This run uses the ASAP7 PDK with modified .lib files. The gates' delay, capacitance and power values were changed, so the results differ from those of the original ASAP7. The other PDK files (.lef, .gds, wire RC) are unchanged.

[src/rtl/uart_pkg.sv]
// Shared types and helpers for the UART transmit frame generator.
package uart_pkg;

    typedef enum logic [2:0] {
        IDLE,
        START,
        DATA,
        PARITY,
        STOP,
        GAP,
        BREAK
    } state_t;

    localparam int unsigned PAR_NONE = 0;
    localparam int unsigned PAR_EVEN = 1;
    localparam int unsigned PAR_ODD  = 2;

    // Bit times occupied by one frame, including stop and idle-gap bits.
    function automatic int unsigned frame_bits(input int unsigned data_w,
                                               input int unsigned parity_mode,
                                               input int unsigned stop_bits,
                                               input int unsigned gap_bits);
        return 32'd1 + data_w + ((parity_mode != PAR_NONE) ? 32'd1 : 32'd0)
               + stop_bits + gap_bits;
    endfunction

endpackage

[src/rtl/uart_tx_fifo.sv]
// Synchronous show-ahead FIFO with registered full/empty and a dropped-write pulse.
module uart_tx_fifo #(
    parameter int unsigned W     = 8,
    parameter int unsigned DEPTH = 4
) (
    input  logic         clk,
    input  logic         rst,
    input  logic         wr_en,
    input  logic [W-1:0] wr_data,
    input  logic         rd_en,
    output logic [W-1:0] rd_data,
    output logic         full,
    output logic         empty,
    output logic         overflow
);

    localparam int unsigned PTR_W = $clog2(DEPTH);
    localparam int unsigned CNT_W = PTR_W + 1;

    logic [W-1:0]     mem [DEPTH];
    logic [PTR_W-1:0] wr_ptr;
    logic [PTR_W-1:0] rd_ptr;
    logic [CNT_W-1:0] count;
    logic [CNT_W-1:0] cnt_next;
    logic             rd_ok_c;
    logic             wr_ok_c;

    // A pop in the same cycle frees the slot, so a write to a full FIFO still lands.
    assign rd_ok_c = rd_en && !empty;
    assign wr_ok_c = wr_en && (!full || rd_ok_c);
    assign rd_data = mem[rd_ptr];

    always_comb begin
        cnt_next = count;
        if (wr_ok_c && !rd_ok_c) begin
            cnt_next = CNT_W'(count + 1'b1);
        end else if (!wr_ok_c && rd_ok_c) begin
            cnt_next = CNT_W'(count - 1'b1);
        end
    end

    always_ff @(posedge clk) begin
        if (wr_ok_c) begin
            mem[wr_ptr] <= wr_data;
        end
    end

    always_ff @(posedge clk or posedge rst) begin
        if (rst) begin
            wr_ptr   <= '0;
            rd_ptr   <= '0;
            count    <= '0;
            full     <= 1'b0;
            empty    <= 1'b1;
            overflow <= 1'b0;
        end else begin
            if (wr_ok_c) wr_ptr <= PTR_W'(wr_ptr + 1'b1);
            if (rd_ok_c) rd_ptr <= PTR_W'(rd_ptr + 1'b1);
            count    <= cnt_next;
            full     <= (cnt_next == CNT_W'(DEPTH));
            empty    <= (cnt_next == '0);
            overflow <= wr_en && full && !rd_ok_c;
        end
    end

endmodule

[src/rtl/uart_frame_gen.sv]
// UART transmit frame generator: FIFO-fed start/data/parity/stop/gap serialiser.
// Define UART_FRAME_GEN_BREAK_EN to add the brk input and the line-break state.
module uart_frame_gen
    import uart_pkg::*;
#(
    parameter int unsigned DATA_W       = 8,
    parameter int unsigned CLKS_PER_BIT = 5208,
    parameter int unsigned PARITY_MODE  = 1,
    parameter int unsigned STOP_BITS    = 1,
    parameter int unsigned GAP_BITS     = 0,
    parameter int unsigned FIFO_DEPTH   = 4
`ifdef UART_FRAME_GEN_BREAK_EN
    ,
    parameter int unsigned BREAK_BITS   = 12
`endif
) (
    input  logic              clk,
    input  logic              rst,
`ifdef UART_FRAME_GEN_BREAK_EN
    input  logic              brk,
`endif
    input  logic              wr_en,
    input  logic [DATA_W-1:0] wr_data,
    output logic              full,
    output logic              empty,
    output logic              overflow,
    output logic              tx,
    output logic              busy,
    output logic              frame_done
);

    localparam int unsigned CNT_W = $clog2(CLKS_PER_BIT);
    localparam int unsigned IDX_W = 8;
    localparam logic [CNT_W-1:0] CNT_LAST = CNT_W'(CLKS_PER_BIT - 1);

    state_t             state;
    logic [CNT_W-1:0]   bit_cnt;
    logic [IDX_W-1:0]   idx;
    logic [DATA_W-1:0]  shreg;
    logic               par_bit;
    logic [DATA_W-1:0]  rd_data;
    logic               bit_end_c;
    logic               finish_c;
    logic               start_c;
    logic               brk_req_c;

    uart_tx_fifo #(
        .W     (DATA_W),
        .DEPTH (FIFO_DEPTH)
    ) u_fifo (
        .clk      (clk),
        .rst      (rst),
        .wr_en    (wr_en),
        .wr_data  (wr_data),
        .rd_en    (start_c),
        .rd_data  (rd_data),
        .full     (full),
        .empty    (empty),
        .overflow (overflow)
    );

`ifdef UART_FRAME_GEN_BREAK_EN
    logic brk_pend;
    assign brk_req_c = brk || brk_pend;
`else
    assign brk_req_c = 1'b0;
`endif

    assign bit_end_c = (bit_cnt == CNT_LAST);

    // Last bit time of the frame, whether it ends in a stop bit or a gap bit.
    assign finish_c = bit_end_c &&
                      (((state == STOP) && (idx == IDX_W'(STOP_BITS - 1)) && (GAP_BITS == 0)) ||
                       ((state == GAP)  && (idx == IDX_W'(GAP_BITS - 1))));

    // Pending break wins over queued data; a finishing frame chains straight into the next.
    assign start_c = !empty && !brk_req_c && ((state == IDLE) || finish_c);

    always_ff @(posedge clk or posedge rst) begin
        if (rst) begin
            state      <= IDLE;
            tx         <= 1'b1;
            busy       <= 1'b0;
            frame_done <= 1'b0;
            bit_cnt    <= '0;
            idx        <= '0;
            shreg      <= '0;
            par_bit    <= 1'b0;
`ifdef UART_FRAME_GEN_BREAK_EN
            brk_pend   <= 1'b0;
`endif
        end else begin
            frame_done <= 1'b0;
            bit_cnt    <= bit_end_c ? '0 : CNT_W'(bit_cnt + 1'b1);
`ifdef UART_FRAME_GEN_BREAK_EN
            if ((state == IDLE) && brk_req_c) begin
                brk_pend <= 1'b0;
            end else if (brk) begin
                brk_pend <= 1'b1;
            end
`endif
            if (start_c) begin
                state      <= START;
                tx         <= 1'b0;
                busy       <= 1'b1;
                bit_cnt    <= '0;
                idx        <= '0;
                shreg      <= rd_data;
                par_bit    <= (PARITY_MODE == PAR_ODD) ? ~(^rd_data) : ^rd_data;
                frame_done <= finish_c;
            end else begin
                case (state)
                    IDLE: begin
                        bit_cnt <= '0;
`ifdef UART_FRAME_GEN_BREAK_EN
                        if (brk_req_c) begin
                            state <= BREAK;
                            tx    <= 1'b0;
                            busy  <= 1'b1;
                            idx   <= '0;
                        end
`endif
                    end
                    START: begin
                        if (bit_end_c) begin
                            state <= DATA;
                            tx    <= shreg[0];
                            shreg <= shreg >> 1;
                            idx   <= '0;
                        end
                    end
                    DATA: begin
                        if (bit_end_c) begin
                            if (idx == IDX_W'(DATA_W - 1)) begin
                                idx <= '0;
                                if (PARITY_MODE != PAR_NONE) begin
                                    state <= PARITY;
                                    tx    <= par_bit;
                                end else begin
                                    state <= STOP;
                                    tx    <= 1'b1;
                                end
                            end else begin
                                tx    <= shreg[0];
                                shreg <= shreg >> 1;
                                idx   <= IDX_W'(idx + 1'b1);
                            end
                        end
                    end
                    PARITY: begin
                        if (bit_end_c) begin
                            state <= STOP;
                            tx    <= 1'b1;
                            idx   <= '0;
                        end
                    end
                    STOP: begin
                        if (bit_end_c) begin
                            if (idx == IDX_W'(STOP_BITS - 1)) begin
                                idx <= '0;
                                if (GAP_BITS != 0) begin
                                    state <= GAP;
                                end else begin
                                    state      <= IDLE;
                                    busy       <= 1'b0;
                                    frame_done <= 1'b1;
                                end
                            end else begin
                                idx <= IDX_W'(idx + 1'b1);
                            end
                        end
                    end
                    GAP: begin
                        if (bit_end_c) begin
                            if (idx == IDX_W'(GAP_BITS - 1)) begin
                                idx        <= '0;
                                state      <= IDLE;
                                busy       <= 1'b0;
                                frame_done <= 1'b1;
                            end else begin
                                idx <= IDX_W'(idx + 1'b1);
                            end
                        end
                    end
`ifdef UART_FRAME_GEN_BREAK_EN
                    // Line held low for BREAK_BITS bit times, then one high bit time before IDLE.
                    BREAK: begin
                        if (bit_end_c) begin
                            if (idx == IDX_W'(BREAK_BITS)) begin
                                state <= IDLE;
                                busy  <= 1'b0;
                                idx   <= '0;
                            end else begin
                                if (idx == IDX_W'(BREAK_BITS - 1)) tx <= 1'b1;
                                idx <= IDX_W'(idx + 1'b1);
                            end
                        end
                    end
`endif
                    default: begin
                        state <= IDLE;
                        tx    <= 1'b1;
                        busy  <= 1'b0;
                    end
                endcase
            end
        end
    end

endmodule

[config.mk]
export PLATFORM = asap7
export DESIGN_NAME = uart_frame_gen
export DESIGN_NICKNAME = d
export VERILOG_FILES = /design/src/rtl/uart_pkg.sv /design/src/rtl/uart_tx_fifo.sv /design/src/rtl/uart_frame_gen.sv
export SDC_FILE = /design/constraint.sdc
export NUM_CORES = 1
export LEC_CHECK = 0
export BUFFER_PORTS_ARGS = -buffer_cell BUFx2_ASAP7_75t_R
export CORE_MARGIN = 2
export CORE_UTILIZATION = 35
export CORNER = WC
export DETAILED_ROUTE_END_ITERATION = 10
export GPL_TIMING_DRIVEN = 0
export RECOVER_POWER = 50
export REMOVE_ABC_BUFFERS = 1
export SYNTH_ARGS = -nofsm -noshare
export SYNTH_HDL_FRONTEND = slang
export SYNTH_HIERARCHICAL = 1
export SYNTH_MINIMUM_KEEP_SIZE = 0
export SYNTH_SLANG_ARGS = --single-unit
export WC_NLDM_LIB_FILES = /design/modified/asap7sc7p5t_AO_RVT_SS_nldm_211120.lib /design/modified/asap7sc7p5t_INVBUF_RVT_SS_nldm_220122.lib /design/modified/asap7sc7p5t_OA_RVT_SS_nldm_211120.lib /design/modified/asap7sc7p5t_SIMPLE_RVT_SS_nldm_211120.lib /design/modified/asap7sc7p5t_SEQ_RVT_SS_nldm_220123.lib
[constraint.sdc]
# times in ps, capacitances in fF
create_clock -name clk -period 1430 [get_ports clk]
set_input_delay 143 -clock clk [delete_from_list [all_inputs] [get_ports clk]]
set_output_delay 143 -clock clk [all_outputs]
set_load 1 [all_outputs]
[asap7_excerpts/config.mk]
# Some lines of asap7/config.mk
# The design's config.mk overrides what is set with ?=.
export DONT_USE_CELLS          = *x1p*_ASAP7* *xp*_ASAP7*
export DONT_USE_CELLS          += SDF* ICG*
export PLACE_DENSITY ?= 0.60
export MIN_ROUTING_LAYER       ?= M2
export MIN_CLK_ROUTING_LAYER   ?= M4
export MAX_ROUTING_LAYER       ?= M7
[asap7_excerpts/tech.lef]
# Some lines of asap7/lef/asap7_tech_1x_201209.lef
LAYER M1
  TYPE ROUTING ;
  DIRECTION VERTICAL ;
  PITCH 0.036 ;
  WIDTH 0.018 ;
END M1
LAYER M2
  TYPE ROUTING ;
  DIRECTION HORIZONTAL ;
  WIDTH 0.018 ;
  PITCH 0.045 0.036 ;
END M2
LAYER M3
  TYPE ROUTING ;
  DIRECTION VERTICAL ;
  PITCH 0.036 ;
  WIDTH 0.018 ;
END M3
LAYER M4
  TYPE ROUTING ;
  DIRECTION HORIZONTAL ;
  PITCH 0.048 ;
  WIDTH 0.024 ;
END M4
LAYER M5
  TYPE ROUTING ;
  DIRECTION VERTICAL ;
  PITCH 0.048 ;
  WIDTH 0.024 ;
END M5
LAYER M6
  TYPE ROUTING ;
  DIRECTION HORIZONTAL ;
  PITCH 0.064 ;
  WIDTH 0.032 ;
END M6
LAYER M7
  TYPE ROUTING ;
  DIRECTION VERTICAL ;
  PITCH 0.064 ;
  WIDTH 0.032 ;
  TYPE ROUTING ;
  DIRECTION VERTICAL ;
END M7
# Some lines of asap7/lef/asap7sc7p5t_28_R_1x_220121a.lef
SITE asap7sc7p5t
  CLASS CORE ;
  SIZE 0.054 BY 0.270 ;
END asap7sc7p5t
[asap7_excerpts/setRC.tcl]
# Some lines of asap7/setRC.tcl
# kohm/um and fF/um, for estimates until the routed wires are extracted.
set_layer_rc -layer M2 -resistance 4.62311E-02 -capacitance 1.84542E-01
set_layer_rc -layer M3 -resistance 3.63251E-02 -capacitance 1.53955E-01
set_layer_rc -layer M4 -resistance 2.03083E-02 -capacitance 1.89434E-01
set_layer_rc -layer M5 -resistance 1.93005E-02 -capacitance 1.71593E-01
set_layer_rc -layer M6 -resistance 1.18619E-02 -capacitance 1.76146E-01
set_layer_rc -layer M7 -resistance 1.25311E-02 -capacitance 1.47030E-01
set_wire_rc -signal -resistance 3.23151E-02 -capacitance 1.73323E-01
set_wire_rc -clock -resistance 5.13971E-02 -capacitance 1.44549E-01
[asap7_excerpts/modified/cells.lib]
/* modified .lib: these are not the original PDK's values */
/* Excerpt of the modified library that the flow read. Cells: for some kinds of gate, the type with
   the most total area after synthesis of run 1. It also covers part of the worst setup path after
   synthesis of run 1. Delay tables are given for some arcs of that path, cut to the rows and
   columns near its slews and loads. Where several tables fit an arc's edges, the slowest sets its
   delay; tables that set no delay on this path are left out. Further tables are examples, with
   their first few index points only. Units and nominal conditions, the same in each file, are given
   once. Other cells, attributes and tables are omitted. */
/* /design/modified/asap7sc7p5t_AO_RVT_SS_nldm_211120.lib (modified) */
library (asap7sc7p5t_AO_RVT_SS_nldm_211120) {
  delay_model : table_lookup;
  capacitive_load_unit (1,ff);
  leakage_power_unit : "1pW";
  time_unit : "1ps";
  voltage_unit : "1V";
  nom_voltage : 0.63;
  lu_table_template (delay_template_7x7_x1) {
    variable_1 : input_net_transition;
    variable_2 : total_output_net_capacitance;
  }
  power_lut_template (power_template_7x7_x1) {
    variable_1 : input_transition_time;
    variable_2 : total_output_net_capacitance;
  }
  cell (AO21x1_ASAP7_75t_R) {
    area : 0.08748;
    leakage_power () {
      value : 1675.35;
    }
    pin (Y) {
      direction : output;
      function : "(A1 * A2) + (B)";
      max_capacitance : 46.08;
      internal_power () {
        related_pin : "B";
        when : "(!A1 * !A2)";
        rise_power (power_template_7x7_x1) {
          index_1 ("5, 10, 20");
          index_2 ("0.72, 1.44, 2.88");
          values ( \
            "0.0528431, 0.0545766, 0.0559014", \
            "0.0513124, 0.053113, 0.054563", \
            "0.0484981, 0.0500913, 0.0518952" \
          );
        }
      }
    }
    pin (A1) {
      direction : input;
      capacitance : 0.519651;
    }
    pin (A2) {
      direction : input;
      capacitance : 0.533535;
    }
    pin (B) {
      direction : input;
      capacitance : 0.534432;
    }
  }
  cell (AOI21x1_ASAP7_75t_R) {
    area : 0.11664;
    pin (Y) {
      direction : output;
      function : "(!A1 * !B) + (!A2 * !B)";
      max_capacitance : 23.04;
      timing () {
        related_pin : "A2";
        timing_sense : negative_unate;
        timing_type : combinational;
        cell_fall (delay_template_7x7_x1) {
          index_1 ("20, 40");
          index_2 ("1.44, 2.88");
          values ( \
            "24.3441, 32.9557", \
            "30.4304, 40.0314" \
          );
        }
      }
    }
    pin (A1) {
      direction : input;
      capacitance : 1.03974;
    }
    pin (A2) {
      direction : input;
      capacitance : 0.894206;
    }
    pin (B) {
      direction : input;
      capacitance : 1.07701;
    }
  }
}
/* /design/modified/asap7sc7p5t_INVBUF_RVT_SS_nldm_220122.lib (modified) */
library (asap7sc7p5t_INVBUF_RVT_SS_nldm_211120) {
  lu_table_template (delay_template_7x7_x1) {
    variable_1 : input_net_transition;
    variable_2 : total_output_net_capacitance;
  }
  cell (BUFx12f_ASAP7_75t_R) {
    area : 0.26244;
    pin (Y) {
      direction : output;
      function : "A";
      max_capacitance : 368.64;
      timing () {
        related_pin : "A";
        timing_sense : positive_unate;
        timing_type : combinational;
        cell_rise (delay_template_7x7_x1) {
          index_1 ("20, 40, 80");
          index_2 ("5.76, 11.52");
          values ( \
            "37.8355, 43.4312", \
            "47.1185, 52.766", \
            "60.2216, 66.0373" \
          );
        }
      }
    }
    pin (A) {
      direction : input;
      capacitance : 2.00173;
    }
  }
  cell (BUFx2_ASAP7_75t_R) {
    area : 0.0729;
    leakage_power () {
      value : 905.232;
    }
    pin (Y) {
      direction : output;
      function : "A";
      max_capacitance : 92.16;
    }
    pin (A) {
      direction : input;
      capacitance : 0.46598;
    }
  }
  cell (INVx1_ASAP7_75t_R) {
    area : 0.04374;
    leakage_power () {
      value : 367.722;
    }
    pin (Y) {
      direction : output;
      function : "!A";
      max_capacitance : 46.08;
    }
    pin (A) {
      direction : input;
      capacitance : 0.694519;
    }
  }
  cell (INVx8_ASAP7_75t_R) {
    area : 0.1458;
    pin (Y) {
      direction : output;
      function : "!A";
      max_capacitance : 368.64;
      timing () {
        related_pin : "A";
        timing_sense : negative_unate;
        timing_type : combinational;
        cell_rise (delay_template_7x7_x1) {
          index_1 ("20, 40");
          index_2 ("5.76, 11.52");
          values ( \
            "19.1808, 25.687", \
            "25.2767, 34.2343" \
          );
        }
      }
    }
    pin (A) {
      direction : input;
      capacitance : 5.12867;
    }
  }
}
/* /design/modified/asap7sc7p5t_OA_RVT_SS_nldm_211120.lib (modified) */
library (asap7sc7p5t_OA_RVT_SS_nldm_211120) {
  lu_table_template (delay_template_7x7_x1) {
    variable_1 : input_net_transition;
    variable_2 : total_output_net_capacitance;
  }
  cell (OA21x2_ASAP7_75t_R) {
    area : 0.10206;
    leakage_power () {
      value : 2520.64;
    }
    pin (Y) {
      direction : output;
      function : "(A1 * B) + (A2 * B)";
      max_capacitance : 92.16;
      timing () {
        related_pin : "B";
        timing_sense : positive_unate;
        timing_type : combinational;
        when : "(A1 * !A2)";
        cell_rise (delay_template_7x7_x1) {
          index_1 ("20, 40");
          index_2 ("1.44, 2.88, 5.76");
          values ( \
            "47.9237, 55.8032, 69.5852", \
            "54.655, 62.5299, 76.3096" \
          );
        }
      }
    }
    pin (A1) {
      direction : input;
      capacitance : 0.579696;
    }
    pin (A2) {
      direction : input;
      capacitance : 0.613504;
    }
    pin (B) {
      direction : input;
      capacitance : 0.600717;
    }
  }
}
/* /design/modified/asap7sc7p5t_SIMPLE_RVT_SS_nldm_211120.lib (modified) */
library (asap7sc7p5t_SIMPLE_RVT_SS_nldm_211120) {
  lu_table_template (delay_template_7x7_x1) {
    variable_1 : input_net_transition;
    variable_2 : total_output_net_capacitance;
  }
  power_lut_template (power_template_7x7_x1) {
    variable_1 : input_transition_time;
    variable_2 : total_output_net_capacitance;
  }
  cell (AND3x1_ASAP7_75t_R) {
    area : 0.08748;
    leakage_power () {
      value : 1492.72;
    }
    pin (Y) {
      direction : output;
      function : "(A * B * C)";
      max_capacitance : 46.08;
      timing () {
        related_pin : "A";
        timing_sense : positive_unate;
        timing_type : combinational;
        cell_rise (delay_template_7x7_x1) {
          index_1 ("5, 10, 20");
          index_2 ("0.72, 1.44");
          values ( \
            "34.952, 41.3103", \
            "36.2714, 42.5922", \
            "39.2956, 45.635" \
          );
        }
      }
    }
    pin (A) {
      direction : input;
      capacitance : 0.674862;
    }
    pin (B) {
      direction : input;
      capacitance : 0.628694;
    }
    pin (C) {
      direction : input;
      capacitance : 0.627722;
    }
  }
  cell (NAND2x1_ASAP7_75t_R) {
    area : 0.08748;
    leakage_power () {
      value : 754.726;
    }
    pin (Y) {
      direction : output;
      function : "(!A) + (!B)";
      max_capacitance : 46.08;
      timing () {
        related_pin : "B";
        timing_sense : negative_unate;
        timing_type : combinational;
        cell_rise (delay_template_7x7_x1) {
          index_1 ("20, 40, 80");
          index_2 ("0.72, 1.44, 2.88");
          values ( \
            "21.935, 27.8996, 39.8336", \
            "28.8819, 36.7346, 49.0281", \
            "38.4664, 49.1402, 65.7819" \
          );
        }
      }
      internal_power () {
        related_pin : "B";
        rise_power (power_template_7x7_x1) {
          index_1 ("5, 10");
          index_2 ("0.72, 1.44, 2.88");
          values ( \
            "0.161027, 0.166064, 0.169728", \
            "0.154414, 0.160721, 0.165089" \
          );
        }
      }
    }
    pin (A) {
      direction : input;
      capacitance : 0.82316;
    }
    pin (B) {
      direction : input;
      capacitance : 0.822755;
    }
  }
  cell (NOR2x1_ASAP7_75t_R) {
    area : 0.08748;
    leakage_power () {
      value : 1217.28;
    }
    pin (Y) {
      direction : output;
      function : "(!A * !B)";
      max_capacitance : 46.08;
      timing () {
        related_pin : "A";
        timing_sense : negative_unate;
        timing_type : combinational;
        cell_rise (delay_template_7x7_x1) {
          index_1 ("5, 10, 20");
          index_2 ("0.72, 1.44");
          values ( \
            "22.0326, 29.3798", \
            "24.6113, 32.013", \
            "29.0755, 36.5324" \
          );
        }
      }
    }
    pin (A) {
      direction : input;
      capacitance : 1.05303;
    }
    pin (B) {
      direction : input;
      capacitance : 1.07033;
    }
  }
  cell (OR3x1_ASAP7_75t_R) {
    area : 0.08748;
    leakage_power () {
      value : 1033.5;
    }
    pin (Y) {
      direction : output;
      function : "(A) + (B) + (C)";
      max_capacitance : 46.08;
    }
    pin (A) {
      direction : input;
      capacitance : 0.67549;
    }
    pin (B) {
      direction : input;
      capacitance : 0.628411;
    }
    pin (C) {
      direction : input;
      capacitance : 0.629052;
    }
  }
  cell (OR3x2_ASAP7_75t_R) {
    area : 0.10206;
    pin (Y) {
      direction : output;
      function : "(A) + (B) + (C)";
      max_capacitance : 92.16;
      timing () {
        related_pin : "A";
        timing_sense : positive_unate;
        timing_type : combinational;
        cell_fall (delay_template_7x7_x1) {
          index_1 ("40, 80, 160");
          index_2 ("2.88, 5.76, 11.52");
          values ( \
            "102.436, 118.247, 144.359", \
            "120.024, 135.788, 161.936", \
            "145.994, 162.557, 189.535" \
          );
        }
      }
    }
    pin (A) {
      direction : input;
      capacitance : 0.67618;
    }
    pin (B) {
      direction : input;
      capacitance : 0.625775;
    }
    pin (C) {
      direction : input;
      capacitance : 0.662104;
    }
  }
  cell (TIEHIx1_ASAP7_75t_R) {
    area : 0.04374;
    leakage_power () {
      value : 0.981812;
    }
    pin (H) {
      direction : output;
      function : "1";
    }
  }
  cell (XNOR2x2_ASAP7_75t_R) {
    area : 0.16038;
    leakage_power () {
      value : 1836.78;
    }
    pin (Y) {
      direction : output;
      function : "(A * B) + (!A * !B)";
      max_capacitance : 92.16;
      timing () {
        related_pin : "A";
        timing_sense : positive_unate;
        timing_type : combinational;
        when : "B";
        cell_rise (delay_template_7x7_x1) {
          index_1 ("5, 10");
          index_2 ("1.44, 2.88");
          values ( \
            "36.093, 42.754", \
            "37.5909, 44.2542" \
          );
        }
      }
    }
    pin (A) {
      direction : input;
      capacitance : 1.13676;
    }
    pin (B) {
      direction : input;
      capacitance : 1.08208;
    }
  }
}
/* /design/modified/asap7sc7p5t_SEQ_RVT_SS_nldm_220123.lib (modified) */
library (asap7sc7p5t_SEQ_RVT_SS_nldm_220123) {
  lu_table_template (delay_template_7x7) {
    variable_1 : input_net_transition;
    variable_2 : total_output_net_capacitance;
  }
  power_lut_template (passive_power_template_7x1) {
    variable_1 : input_transition_time;
  }
  cell (DFFASRHQNx1_ASAP7_75t_R) {
    area : 0.37908;
    leakage_power () {
      value : 2082.28;
    }
    pin (QN) {
      direction : output;
      function : "IQN";
      max_capacitance : 46.08;
      timing () {
        related_pin : "CLK";
        timing_sense : non_unate;
        timing_type : rising_edge;
        cell_fall (delay_template_7x7) {
          index_1 ("5, 10");
          index_2 ("2.88, 5.76, 11.52");
          values ( \
            "135.062, 161.777, 204.243", \
            "137.475, 164.172, 206.684" \
          );
        }
      }
    }
    pin (CLK) {
      direction : input;
      capacitance : 0.438322;
      internal_power () {
        when : "(!D * !RESETN * !SETN * !QN)";
        rise_power (passive_power_template_7x1) {
          index_1 ("5, 10");
          values ( \
            "0.195287, 0.19384" \
          );
        }
      }
    }
    pin (D) {
      direction : input;
      capacitance : 0.533089;
    }
    pin (RESETN) {
      direction : input;
      capacitance : 0.711065;
    }
    pin (SETN) {
      direction : input;
      capacitance : 1.03667;
    }
    ff (IQN,IQNN) {
      clear : "!SETN";
      clocked_on : "CLK";
      next_state : "!D";
      preset : "!RESETN";
    }
  }
}
# results with the modified .lib
Use of the excerpt's cells after synthesis of run 1.
Cells by type: DFFASRHQNx1 (number 46, total area 17.438 um^2); AO21x1 (number 48, total area 4.199 um^2); NAND2x1 (number 41, total area 3.587 um^2); NOR2x1 (number 39, total area 3.412 um^2); OA21x2 (number 30, total area 3.062 um^2); INVx1 (number 54, total area 2.362 um^2); XNOR2x2 (number 12, total area 1.925 um^2); AND3x1 (number 20, total area 1.750 um^2); OR3x1 (number 18, total area 1.575 um^2); BUFx2 (number 18, total area 1.312 um^2); BUFx12f (number 4, total area 1.050 um^2); AOI21x1 (number 6, total area 0.700 um^2); INVx8 (number 1, total area 0.146 um^2); OR3x2 (number 1, total area 0.102 um^2); TIEHIx1 (number 2, total area 0.087 um^2); other types (28) (number 126, total area 20.587 um^2); total (number 466, total area 63.292 um^2).

Cell delays on the worst setup path before layout of run 1. Ideal clock, no wire load.

Kind: flip-flop to flip-flop. Clock arrival at the launching flip-flop: 0.0 ps.

Arcs: DFFASRHQNx1 (timing arc CLK->QN, transitions rise->fall, input transition 0.0 ps, load 3.55 fF, arc delay 138.8 ps, output arrival 138.8 ps); OR3x2 (timing arc A->Y, transitions fall->fall, input transition 86.3 ps, load 3.73 fF, arc delay 126.7 ps, output arrival 265.6 ps); OR4x2 (timing arc C->Y, transitions fall->fall, input transition 56.5 ps, load 2.92 fF, arc delay 134.4 ps, output arrival 400.0 ps); OR3x1 (timing arc C->Y, transitions fall->fall, input transition 57.2 ps, load 0.57 fF, arc delay 80.1 ps, output arrival 480.1 ps); OA22x2 (timing arc B2->Y, transitions fall->fall, input transition 29.9 ps, load 2.00 fF, arc delay 66.8 ps, output arrival 546.9 ps); BUFx12f (timing arc A->Y, transitions fall->fall, input transition 30.8 ps, load 11.32 fF, arc delay 51.7 ps, output arrival 598.6 ps); INVx8 (timing arc A->Y, transitions fall->rise, input transition 25.9 ps, load 5.61 fF, arc delay 20.8 ps, output arrival 619.4 ps); BUFx12f (timing arc A->Y, transitions rise->rise, input transition 23.3 ps, load 11.48 fF, arc delay 45.0 ps, output arrival 664.4 ps); AOI21x1 (timing arc A2->Y, transitions rise->fall, input transition 30.2 ps, load 1.90 fF, arc delay 30.4 ps, output arrival 694.7 ps); OR4x2 (timing arc D->Y, transitions fall->fall, input transition 59.8 ps, load 6.94 fF, arc delay 159.0 ps, output arrival 853.7 ps); BUFx12f (timing arc A->Y, transitions fall->fall, input transition 88.6 ps, load 6.55 fF, arc delay 68.4 ps, output arrival 922.1 ps); NAND2x1 (timing arc B->Y, transitions fall->rise, input transition 24.3 ps, load 0.60 fF, arc delay 22.4 ps, output arrival 944.5 ps); OA21x2 (timing arc B->Y, transitions rise->rise, input transition 38.6 ps, load 0.53 fF, arc delay 49.2 ps, output arrival 993.7 ps).

Data arrival time: 993.7 ps. Data required time: 1391.6 ps. Setup slack: 397.9 ps.

# results with the modified .lib
==> results_dict.tcl, run 1 <==
set metrics [dict create \
    power_density_nw_per_um2 2430 \
    clk_pin_slew_worst_paths_ps 63 \
    grt-ovfl-total 0 \
    vias 4090 \
    min_period_ps 1161 \
    die-area_um2 304 \
    tritoncts "done" \
    worst_slack_ps 269 \
    fin_skew_ps 9.80 \
    insertion_delay_ps 143 \
    yosysTopAreaCellShare 0.276 \
    ctsResizeCount 0 \
    end_kind "flop" \
    synthAdderAreaFrac 0 \
    final.setup.tns_ps 0 \
    grt_first_pass_wirelength_um 1740 \
    whs_path_depth 2 \
    numCtsBuffers 9 \
    yosysSeqAreaShare 0.423 \
    start_util 0.357 \
    globalplace.congestion 0.536 \
    yosysWarnings 33 \
    htree_levels 3 \
    synth_compound_area_frac 0.205 \
    fin_crit_sh 0.812 \
    vdd_drop_max_mv 0.758 \
    core_area_um2 177 \
    slew_headroom 0.138 \
    grt_max_degree 21 \
    rrSetupSlack_ps 269 \
    path_cells "INVx1, OR3x1, OA22x2, INVx8, AO21x1, AND4x1, NOR2x1, AO21x1" \
    nFillCells 880 \
    via_per_inst 6.62 \
    fmax_mhz 862 \
    io_pins 17 \
    fin_nets 526 \
    routedWlPerCell_um 1.66 \
    slew_violations 0 \
    rsz0062_at_grt "no" \
    syn_inst 466 \
    setup_viol 0 \
    drtIter0Drc 73 \
    critical_path_class "flop to flop" \
    async_flop_share 0.590 \
    finalHoldViolCount 0 \
    n_antenna_cell 0 \
    synth.largest_area_cell "DFFASRHQNx1" \
    post_dp_cell_area_um2 67.0 \
    cp_max_fo 20 \
    worstPathRequired_ps 1574 \
    syn_area_um2 63.3 \
    synth_common_cells "INVx1, AO21x1, DFFASRHQNx1" \
    portBuffers 16 \
    start_kind "flop" \
    reg2reg_to "u_fifo/mem[0][7]$_DFFE_PP_" \
    power.leakage_nw 577 \
    fin_area_um2 69.1 \
    timing.rr.start "state[2]$_DFFE_PP0P_" \
    synth.avg_cell_area_um2 0.136 \
    rows 49 \
    ant_nets 0 \
    cpMostUsedCell "AO21x1" \
    die_w_um 17.4 \
    dp_hpwl_um 743 \
    worst-r2r-cell-count 8 \
    max_cap_violations 0 \
    crit_family "simple AND/OR/NAND/NOR gates" \
    synth_most_common_cell "INVx1" \
    clock_path_buffers 2 \
    path_buf_inv 2 \
    drive_above_1_share 0.244 \
    synthDistinctLibCells 43 \
    dp_slack_ps 295 \
    die_h_um 17.4 \
    clockRootBuffer "BUFx4" \
    cp.depth 8 \
    hold_path.startpoint "wr_data[3]" \
    track_usage 0.0429 \
    drtPass1Iterations 3 \
    drc 0 \
    first_global_vias 3793 \
    synth-simple-area-share 0.240 \
    critPathArrivalTime_ps 1304 \
    critPathSlowestCell "DFFASRHQNx1" \
    hp-class "input pin to flop" \
    synth-seq-cells 78 \
    synth_flop_cell "DFFASRHQNx1" \
    synth-xor-area-share 0.0380 \
    tightest_slew_ps 276 \
    max_stage_delay_ps 232 \
    clock-sinks 78 \
    totalWireLength_um 1020 \
    status "finished clean" \
    netlist_top_cells_area "DFFASRHQNx1, DFFHQNx1, AO21x1" \
    min_to "u_fifo/mem[0][3]$_DFFE_PP_" \
    synth_comb_area_leader "simple AND/OR/NAND/NOR gates" \
    syn_to_final_growth_pct 9.14 \
    setup.worst_path.start "state[2]$_DFFE_PP0P_" \
]
metal layers:
layer  track usage  wire length [um]
M2          0.0938               424
M6               0                 0
M4          0.0200                71
M5         0.00863                15
M3          0.0862               512
M7               0                 0
worst max-delay path by stage:
stage / endpoint / slack [ps]
finish: u_fifo/mem[0][7]$_DFFE_PP_ / 269
CTS: u_fifo/mem[3][6]$_DFFE_PP_ / 283
global route: u_fifo/mem[0][6]$_DFFE_PP_ / 236
global placement: u_fifo/mem[0][4]$_DFFE_PP_ / 299
floorplan: u_fifo/mem[2][0]$_DFFE_PP_ / 427
detailed placement: u_fifo/mem[3][6]$_DFFE_PP_ / 295
placed cells by master (no fill, tap or decap), drive strengths merged, types with 3 or more instances in the layout:
| cell | Yosys | final |
|---|---|---|
| AND2 | 8 | 8 |
| AND3 | 20 | 20 |
| AND4 | 8 | 8 |
| AND5 | 6 | 6 |
| AO21 | 49 | 49 |
| AO22 | 9 | 9 |
| AO32 | 4 | 4 |
| AOI21 | 6 | 6 |
| BUF | 30 | 34 |
| DFFASRHQN | 46 | 46 |
| DFFHQN | 32 | 32 |
| INV | 56 | 60 |
| NAND2 | 41 | 41 |
| NOR2 | 41 | 41 |
| OA21 | 30 | 30 |
| OA211 | 11 | 11 |
| OAI21 | 10 | 10 |
| OR2 | 5 | 5 |
| OR3 | 19 | 19 |
| OR4 | 7 | 7 |
| OR5 | 5 | 5 |
| TIEHI | 2 | 46 |
| XNOR2 | 12 | 12 |
| XOR2 | 3 | 3 |
report_power, final:
group          leakage (nW)  switching [W]  total (W)  internal (W)
logic                   453      0.0000257  0.0000575     0.0000313
registers               106      0.0000116  0.0000712     0.0000595
clock network          17.3      0.0000209  0.0000392     0.0000182
registers in the layout, indices dropped and copies added, names as in the netlist, 2 cells and up:
register / count
u_fifo/mem: 32
bit_cnt: 13
idx: 8
shreg: 8
state: 3
u_fifo/count: 3
u_fifo/rd_ptr: 2
u_fifo/wr_ptr: 2
metrics by stage:
stage,hold WS (ps),power [W],cells,utilization
after floorplan,112,0.000123,480,-
after global placement,117,0.000129,594,0.372
after detailed placement,118,0.000131,601,0.378
after CTS,3.17,0.000169,617,0.391
after global routing,31.2,0.000175,618,0.390
final,45.0,0.000168,618,0.390
worst register-to-register path: cells and delay by family (launching register included):
family          cells  stage delay (ps)
compound gates      3              285
flops               1              232
simple gates        3              433
buf+inv             2              212
cell type report:
class	count	area (um2)	share of cell area
sequential	78	26.8	0.388
tap	98	2.86	0.0414
inverter	56	2.57	0.0371
clock inverter	6	1.04	0.0150
tie	46	2.01	0.0291
timing repair buffer	24	1.97	0.0285
multi-input combinational	300	30.5	0.442
clock buffer	10	1.36	0.0196
logic make-up after synthesis:
logic type | count (synthesis)
AND/OR/NAND/NOR | 162
AO/OA/AOI/OAI | 123
buffers and inverters | 86
flip-flops | 78
XOR/XNOR | 15
other | 2
repair_timing:
item,4_1_cts,5_1_grt
hold endpoints to repair,0,5
hold buffers,0,1
setup buffers,0,0
Power figures use the tool's default switching activity.
==> inputs of run 2 (changes only) <==
==> constraint.sdc (replaced) <==
# times in ps, capacitances in fF
create_clock -name clk -period 935 [get_ports clk]
set_input_delay 93.5 -clock clk [delete_from_list [all_inputs] [get_ports clk]]
set_output_delay 93.5 -clock clk [all_outputs]
set_load 1 [all_outputs]
# results with the modified .lib
==> run 2 against run 1 <==
Against the previous run: count of clock-buffer cells in the layout stayed put; die area stayed put; clock power is 53% higher; clock skew is 0.38 ps higher; critical path type unchanged.
==> results_dict.tcl, run 2 (same netlist as run 1, synthesis figures left out) <==
set metrics [dict create \
    final_common_cell "INVx1" \
    drc 0 \
    start_util 0.357 \
    reg.largest.list "u_fifo/mem: 32 flops, bit_cnt: 13 flops" \
    fin_crit_sh 0.973 \
    vias 4321 \
    critical_path_class "flop to flop" \
    clockRootBuffer "BUFx4" \
    portBuffers 16 \
    track_usage 0.0444 \
    grt_max_degree 17 \
    die-area_um2 304 \
    layout_common_cells "INVx1, AO21x1, DFFASRHQNx1, TIEHIx1, NOR2x1" \
    fin_skew_ps 10.2 \
    worstPathRequired_ps 1052 \
    min_period_ps 910 \
    power.leakage_nw 618 \
    rows 49 \
    core_area_um2 177 \
    tightest_slew_ps 185 \
    insertion_delay_ps 143 \
    setup_viol 0 \
    fmax_mhz 1100 \
    status "finished clean" \
    slew_headroom 0.422 \
    fin_nets 563 \
    rrSetupSlack_ps 25 \
    stdcell_count 655 \
    io_pins 17 \
    vdd_drop_max_mv 1.17 \
    via_per_inst 6.60 \
    totalWireLength_um 1090 \
    first_global_vias 3954 \
    worst-r2r-cell-count 10 \
    die_w_um 17.4 \
    top_register "u_fifo/mem" \
    timing.rr.start "bit_cnt[1]$_DFF_PP0_" \
    finalHoldViolCount 0 \
    reg2reg_to "u_fifo/mem[2][5]$_DFFE_PP_" \
    hp-class "input pin to async pin" \
    drtIter0Drc 50 \
    grt_first_pass_wirelength_um 1800 \
    dp_slack_ps -200 \
    grt-ovfl-total 0 \
    dp.cells 601 \
    clock_path_buffers 2 \
    dp_hpwl_um 743 \
    die_h_um 17.4 \
    clock-sinks 78 \
    start_kind "flop" \
    ant_nets 0 \
    largest_reg_flops 32 \
    max_cap_violations 0 \
    power_density_nw_per_um2 3630 \
    cp_max_fo 5 \
    syn_to_final_growth_pct 14.7 \
    n_antenna_cell 0 \
    drive_above_1_share 0.307 \
    end_kind "flop" \
    total_power_w 0.000264 \
    htree_levels 3 \
    routedWlPerCell_um 1.66 \
    clk_pin_slew_worst_paths_ps 61 \
    hold_slack_ps 22.5 \
    final.setup.tns_ps 0 \
    globalplace.congestion 0.536 \
    drtPass1Iterations 3 \
    numCtsBuffers 9 \
    critPathArrivalTime_ps 1027 \
    rsz0062_at_grt "yes" \
    tritoncts "done" \
    slew_violations 0 \
    worst_slack_ps 25.4 \
]
[run 2: changes by cell type in the layout (fill, tap and decap cells not counted), moves of 2 or more]
| cell | delta |
|---|---|
| BUFx3 | +22 |
| AND4x2 | +2 |
| NAND2x1 | -3 |
| BUFx2 | +12 |
| NAND2x2 | +3 |
| AND4x1 | -2 |
[run 2: report_power, final]
part           leakage, nW  switching (W)  internal, W  total (W)
Sequential             106      0.0000182    0.0000910   0.000109
Combinational          494      0.0000407    0.0000531  0.0000944
Clock                 17.3      0.0000320    0.0000279  0.0000599
[run 2: area by class of cell]
type	instances	area [um2]
fill	894	105
tap	98	2.86
clock buffer	10	1.36
sequential	78	26.8
multi-input combinational	300	30.7
inverter	56	2.58
timing repair inverter	1	0.0875
timing repair buffer	60	5.18
tie	46	2.01
clock inverter	6	1.04
[run 2: how the worst max path moves through the flow]
stage | slack (ps) | endpoint | depth (start not counted) | from
2_1_floorplan | -68 | u_fifo/mem[2][0]$_DFFE_PP_ | 8 | state[2]$_DFFE_PP0P_
3_3_place_gp | -196 | u_fifo/mem[0][4]$_DFFE_PP_ | 8 | state[2]$_DFFE_PP0P_
3_5_place_dp | -200 | u_fifo/mem[3][6]$_DFFE_PP_ | 8 | state[2]$_DFFE_PP0P_
4_1_cts | 2 | u_fifo/mem[1][2]$_DFFE_PP_ | 10 | bit_cnt[1]$_DFF_PP0_
5_1_grt | -5 | u_fifo/mem[2][5]$_DFFE_PP_ | 10 | bit_cnt[1]$_DFF_PP0_
6_report | 25 | u_fifo/mem[2][5]$_DFFE_PP_ | 10 | bit_cnt[1]$_DFF_PP0_
[run 2: per-layer routing]
| metal | global-route usage | routed length, um | up-vias |
|---|---|---|---|
| M2 | 0.0981 | 437 | 2433 |
| M3 | 0.0901 | 556 | 170 |
| M4 | 0.0190 | 81 | 20 |
| M7 | 0 | 0 | - |
| M5 | 0.00837 | 14 | 0 |
| M6 | 0 | 0 | 0 |
| M1 | - | - | 1698 |
[run 2: stage by stage]
step / util / cell area (um2)
floorplan: - / 61.9
global placement: 0.372 / 65.9
detailed placement: 0.378 / 67.0
CTS: 0.404 / 71.5
global route: 0.410 / 72.6
finish: 0.410 / 72.6
[run 2: critical path, cell delays in order (launching register included)]
cell and delay [ps]:
DFFASRHQNx1 143, OR3x2 103, OR4x2 124, OR3x1 81, OA22x2 89, INVx8 28, AOI21x1 33, OR4x2 137
BUFx3 67, NAND2x1 26, OA21x2 50
[run 2: what timing repair did]
item,4_1_cts,5_1_grt
gates resized for setup,4,5
endpoints found under the hold margin,45,0
pin swaps,4,3
endpoints found under the setup margin,52,20
gates cloned,1,1
setup buffers,13,12
hold buffers,11,0
==> inputs of run 3 (changes only) <==
--- a/config.mk
+++ b/config.mk
@@ -15,7 +15,5 @@
 export REMOVE_ABC_BUFFERS = 1
 export SYNTH_ARGS = -nofsm -noshare
 export SYNTH_HDL_FRONTEND = slang
-export SYNTH_HIERARCHICAL = 1
-export SYNTH_MINIMUM_KEEP_SIZE = 0
 export SYNTH_SLANG_ARGS = --single-unit
 export WC_NLDM_LIB_FILES = /design/modified/asap7sc7p5t_AO_RVT_SS_nldm_211120.lib /design/modified/asap7sc7p5t_INVBUF_RVT_SS_nldm_220122.lib /design/modified/asap7sc7p5t_OA_RVT_SS_nldm_211120.lib /design/modified/asap7sc7p5t_SIMPLE_RVT_SS_nldm_211120.lib /design/modified/asap7sc7p5t_SEQ_RVT_SS_nldm_220123.lib
# results with the modified .lib
==> run 3 against run 2 <==
Against the previous run: combinational power rose by 2.5%; power decreased by 4.4%; sequential cell count is the same; critical path type unchanged; utilization is 0.56 points lower; first-iteration DRC count grew 68%; largest cell class unchanged; cell area decreased by 4.5%.
==> results_dict.tcl, run 3 <==
set metrics [dict create \
    clk_pin_slew_worst_paths_ps 58 \
    cp_max_fo 7 \
    yosysWarnings 1 \
    fin_skew_ps 10.5 \
    critPathArrivalTime_ps 1021 \
    synth.largest_area_cell "DFFASRHQNx1" \
    min_period_ps 910 \
    yosysSeqAreaShare 0.433 \
    cp.depth 9 \
    synth.avg_cell_area_um2 0.137 \
    end_kind "flop" \
    fin_crit_sh 0.973 \
    critical_path_class "flop to flop" \
    max_cap_violations 0 \
    hp-class "input pin to async pin" \
    tightest_slew_ps 252 \
    drive_above_1_share 0.314 \
    vias 4045 \
    routedWlPerCell_um 1.67 \
    start_util 0.361 \
    totalWireLength_um 1040 \
    wirelength_m2_um 430 \
    path_buf_inv 2 \
    rsz0062_at_grt "no" \
    dp_hpwl_um 752 \
    status "finished clean" \
    syn_area_um2 61.9 \
    globalplace.congestion 0.554 \
    clock-sinks 78 \
    die_w_um 17.3 \
    setup_viol 0 \
    yosysTopAreaCellShare 0.282 \
    crit_family "simple AND/OR/NAND/NOR gates" \
    finalHoldViolCount 0 \
    reg.largest.list "u_fifo.mem: 32 flops, bit_cnt: 13 flops" \
    final.setup.tns_ps 0 \
    rows 48 \
    synthDistinctLibCells 33 \
    start_kind "flop" \
    crit_end "u_fifo.count[2]$_DFF_PP0_" \
    numCtsBuffers 9 \
    tritoncts "done" \
    fmax_mhz 1100 \
    power_density_nw_per_um2 3640 \
    m3_length_um 513 \
    core_area_um2 171 \
    clockRootBuffer "BUFx4" \
    power.leakage_nw 570 \
    slew_violations 0 \
    drtIter0Drc 84 \
    rrSetupSlack_ps 25 \
    grt-ovfl-total 0 \
    die-area_um2 299 \
    final_common_cell "NAND2x1" \
    top_register "u_fifo.mem" \
    synth_most_common_cell "NAND2x1" \
    critPathSlowestCell "OR5x2" \
    reg2reg_to "u_fifo.count[2]$_DFF_PP0_" \
    total_power_w 0.000252 \
    worst_slack_ps 25.0 \
    slew_headroom 0.212 \
    clock_path_buffers 2 \
    setup.worst_path.start "bit_cnt[2]$_DFF_PP0_" \
    track_usage 0.0428 \
    htree_levels 3 \
    finalCoreUtilization 0.404 \
    grt_first_pass_wirelength_um 1700 \
    fin_area_um2 69.3 \
    synth_common_cells "NAND2x1, INVx1, DFFASRHQNx1" \
    layout_common_cells "NAND2x1, INVx1, DFFASRHQNx1, TIEHIx1, OA21x2" \
    timing.rr.start "bit_cnt[2]$_DFF_PP0_" \
    async_flop_share 0.590 \
    path_cells "OR3x1, OR5x2, NOR2x2, AO31x2, NAND2x1, BUFx6f, BUFx3, AO22x1, XNOR2x2" \
    insertion_delay_ps 143 \
    portBuffers 16 \
    ant_nets 0 \
    drc 0 \
    worstPathRequired_ps 1046 \
    wl_m4_um 72 \
    die_h_um 17.3 \
    dp_slack_ps 6.55 \
    grt_max_degree 24 \
    synth_flop_cell "DFFASRHQNx1" \
    syn_inst 451 \
    worst-r2r-cell-count 9 \
    n_antenna_cell 0 \
    netlist_top_cells_area "DFFASRHQNx1, DFFHQNx1, NAND2x1" \
    vdd_drop_max_mv 1.07 \
    largest_reg_flops 32 \
    syn_to_final_growth_pct 12.0 \
    via_per_inst 6.48 \
    first_global_vias 3680 \
    io_pins 17 \
    synth-seq-cells 78 \
    max_stage_delay_ps 188 \
    post_dp_cell_area_um2 67.2 \
    drtPass1Iterations 3 \
    fin_nets 534 \
]
run 3: cell types whose count changed in the layout (fill, tap and decap cells not counted), sizes merged, moves of 7 or more:
| cell | previous run | this run |
|---|---|---|
| AND3 | 20 | 29 |
| AO21 | 49 | 31 |
| BUF | 70 | 50 |
| NAND2 | 41 | 69 |
| NOR2 | 41 | 12 |
| OA21 | 30 | 40 |
| AO22 | 9 | 2 |
| OA211 | 11 | 20 |
run 3: repair_timing:
item | in CTS | in global routing
setup endpoints to repair | 1 | 4
hold buffers | 8 | 3
endpoints found under the hold margin | 32 | 12
gates resized for setup | 0 | 0
setup buffers | 1 | 2
run 3: how the worst min path moves through the flow:
stage                                 endpoint           start  depth (start not counted)  slack (ps)
floorplan            u_fifo.overflow$_DFF_PP0_           wr_en                          1          92
global placement                tx$_DFFE_PP1P_  tx$_DFFE_PP1P_                          1         117
detailed placement   u_fifo.count[0]$_DFF_PP0_             rst                          2         114
CTS                 u_fifo.mem[2][0]$_DFFE_PP_      wr_data[0]                          2         0.5
global route         u_fifo.count[0]$_DFF_PP0_             rst                          4          11
finish               u_fifo.count[0]$_DFF_PP0_             rst                          4          24
run 3: layout make-up:
| cell class | count | area, um2 |
|---|---|---|
| Sequential cell | 78 | 26.8 |
| Timing Repair Buffer | 40 | 3.38 |
| Tap cell | 96 | 2.80 |
| Inverter | 49 | 2.14 |
| Clock inverter | 6 | 0.510 |
| Multi-Input combinational cell | 299 | 30.7 |
| Tie cell | 46 | 2.01 |
| Clock buffer | 10 | 1.04 |
| Fill cell | 832 | 102 |
run 3: worst min-delay path, stage by stage:
cell and delay [ps]:
BUFx2 32, BUFx2 39, BUFx2 40, INVx1 30
run 3: cells by family (layout without fill, tap and decap cells):
kind of cell | after synthesis | in the layout | share of synthesized area
AO/OA/AOI/OAI | 118 | 118 | 0.211
XOR/XNOR | 18 | 18 | 0.0467
buffers and inverters | 73 | 105 | 0.0712
flip-flops | 78 | 78 | 0.433
other | 1 | 46 | 0.000707
AND/OR/NAND/NOR | 163 | 163 | 0.238
run 3: per-stage QoR:
step           instances  hold WS (ps)
3_3_place_gp         584           117
2_1_floorplan        472          92.0
4_1_cts              619         0.472
6_report             624          24.1
5_1_grt              624          11.1
3_5_place_dp         594           114
run 3: where the power goes:
group | total (W) | internal, W | switching (W) | leakage, nW
Sequential | 0.000106 | 0.0000901 | 0.0000161 | 108
Combinational | 0.0000968 | 0.0000567 | 0.0000397 | 449
Clock | 0.0000491 | 0.0000196 | 0.0000294 | 12.4
Total | 0.000252 | 0.000166 | 0.0000852 | 570
run 3: layer usage:
layer | track usage | part of all wire
M7 | 0.000568 | 0
M3 | 0.0849 | 0.49
M2 | 0.0923 | 0.41
M5 | 0.0133 | 0.024
M4 | 0.0175 | 0.069
M6 | 0.000205 | 0
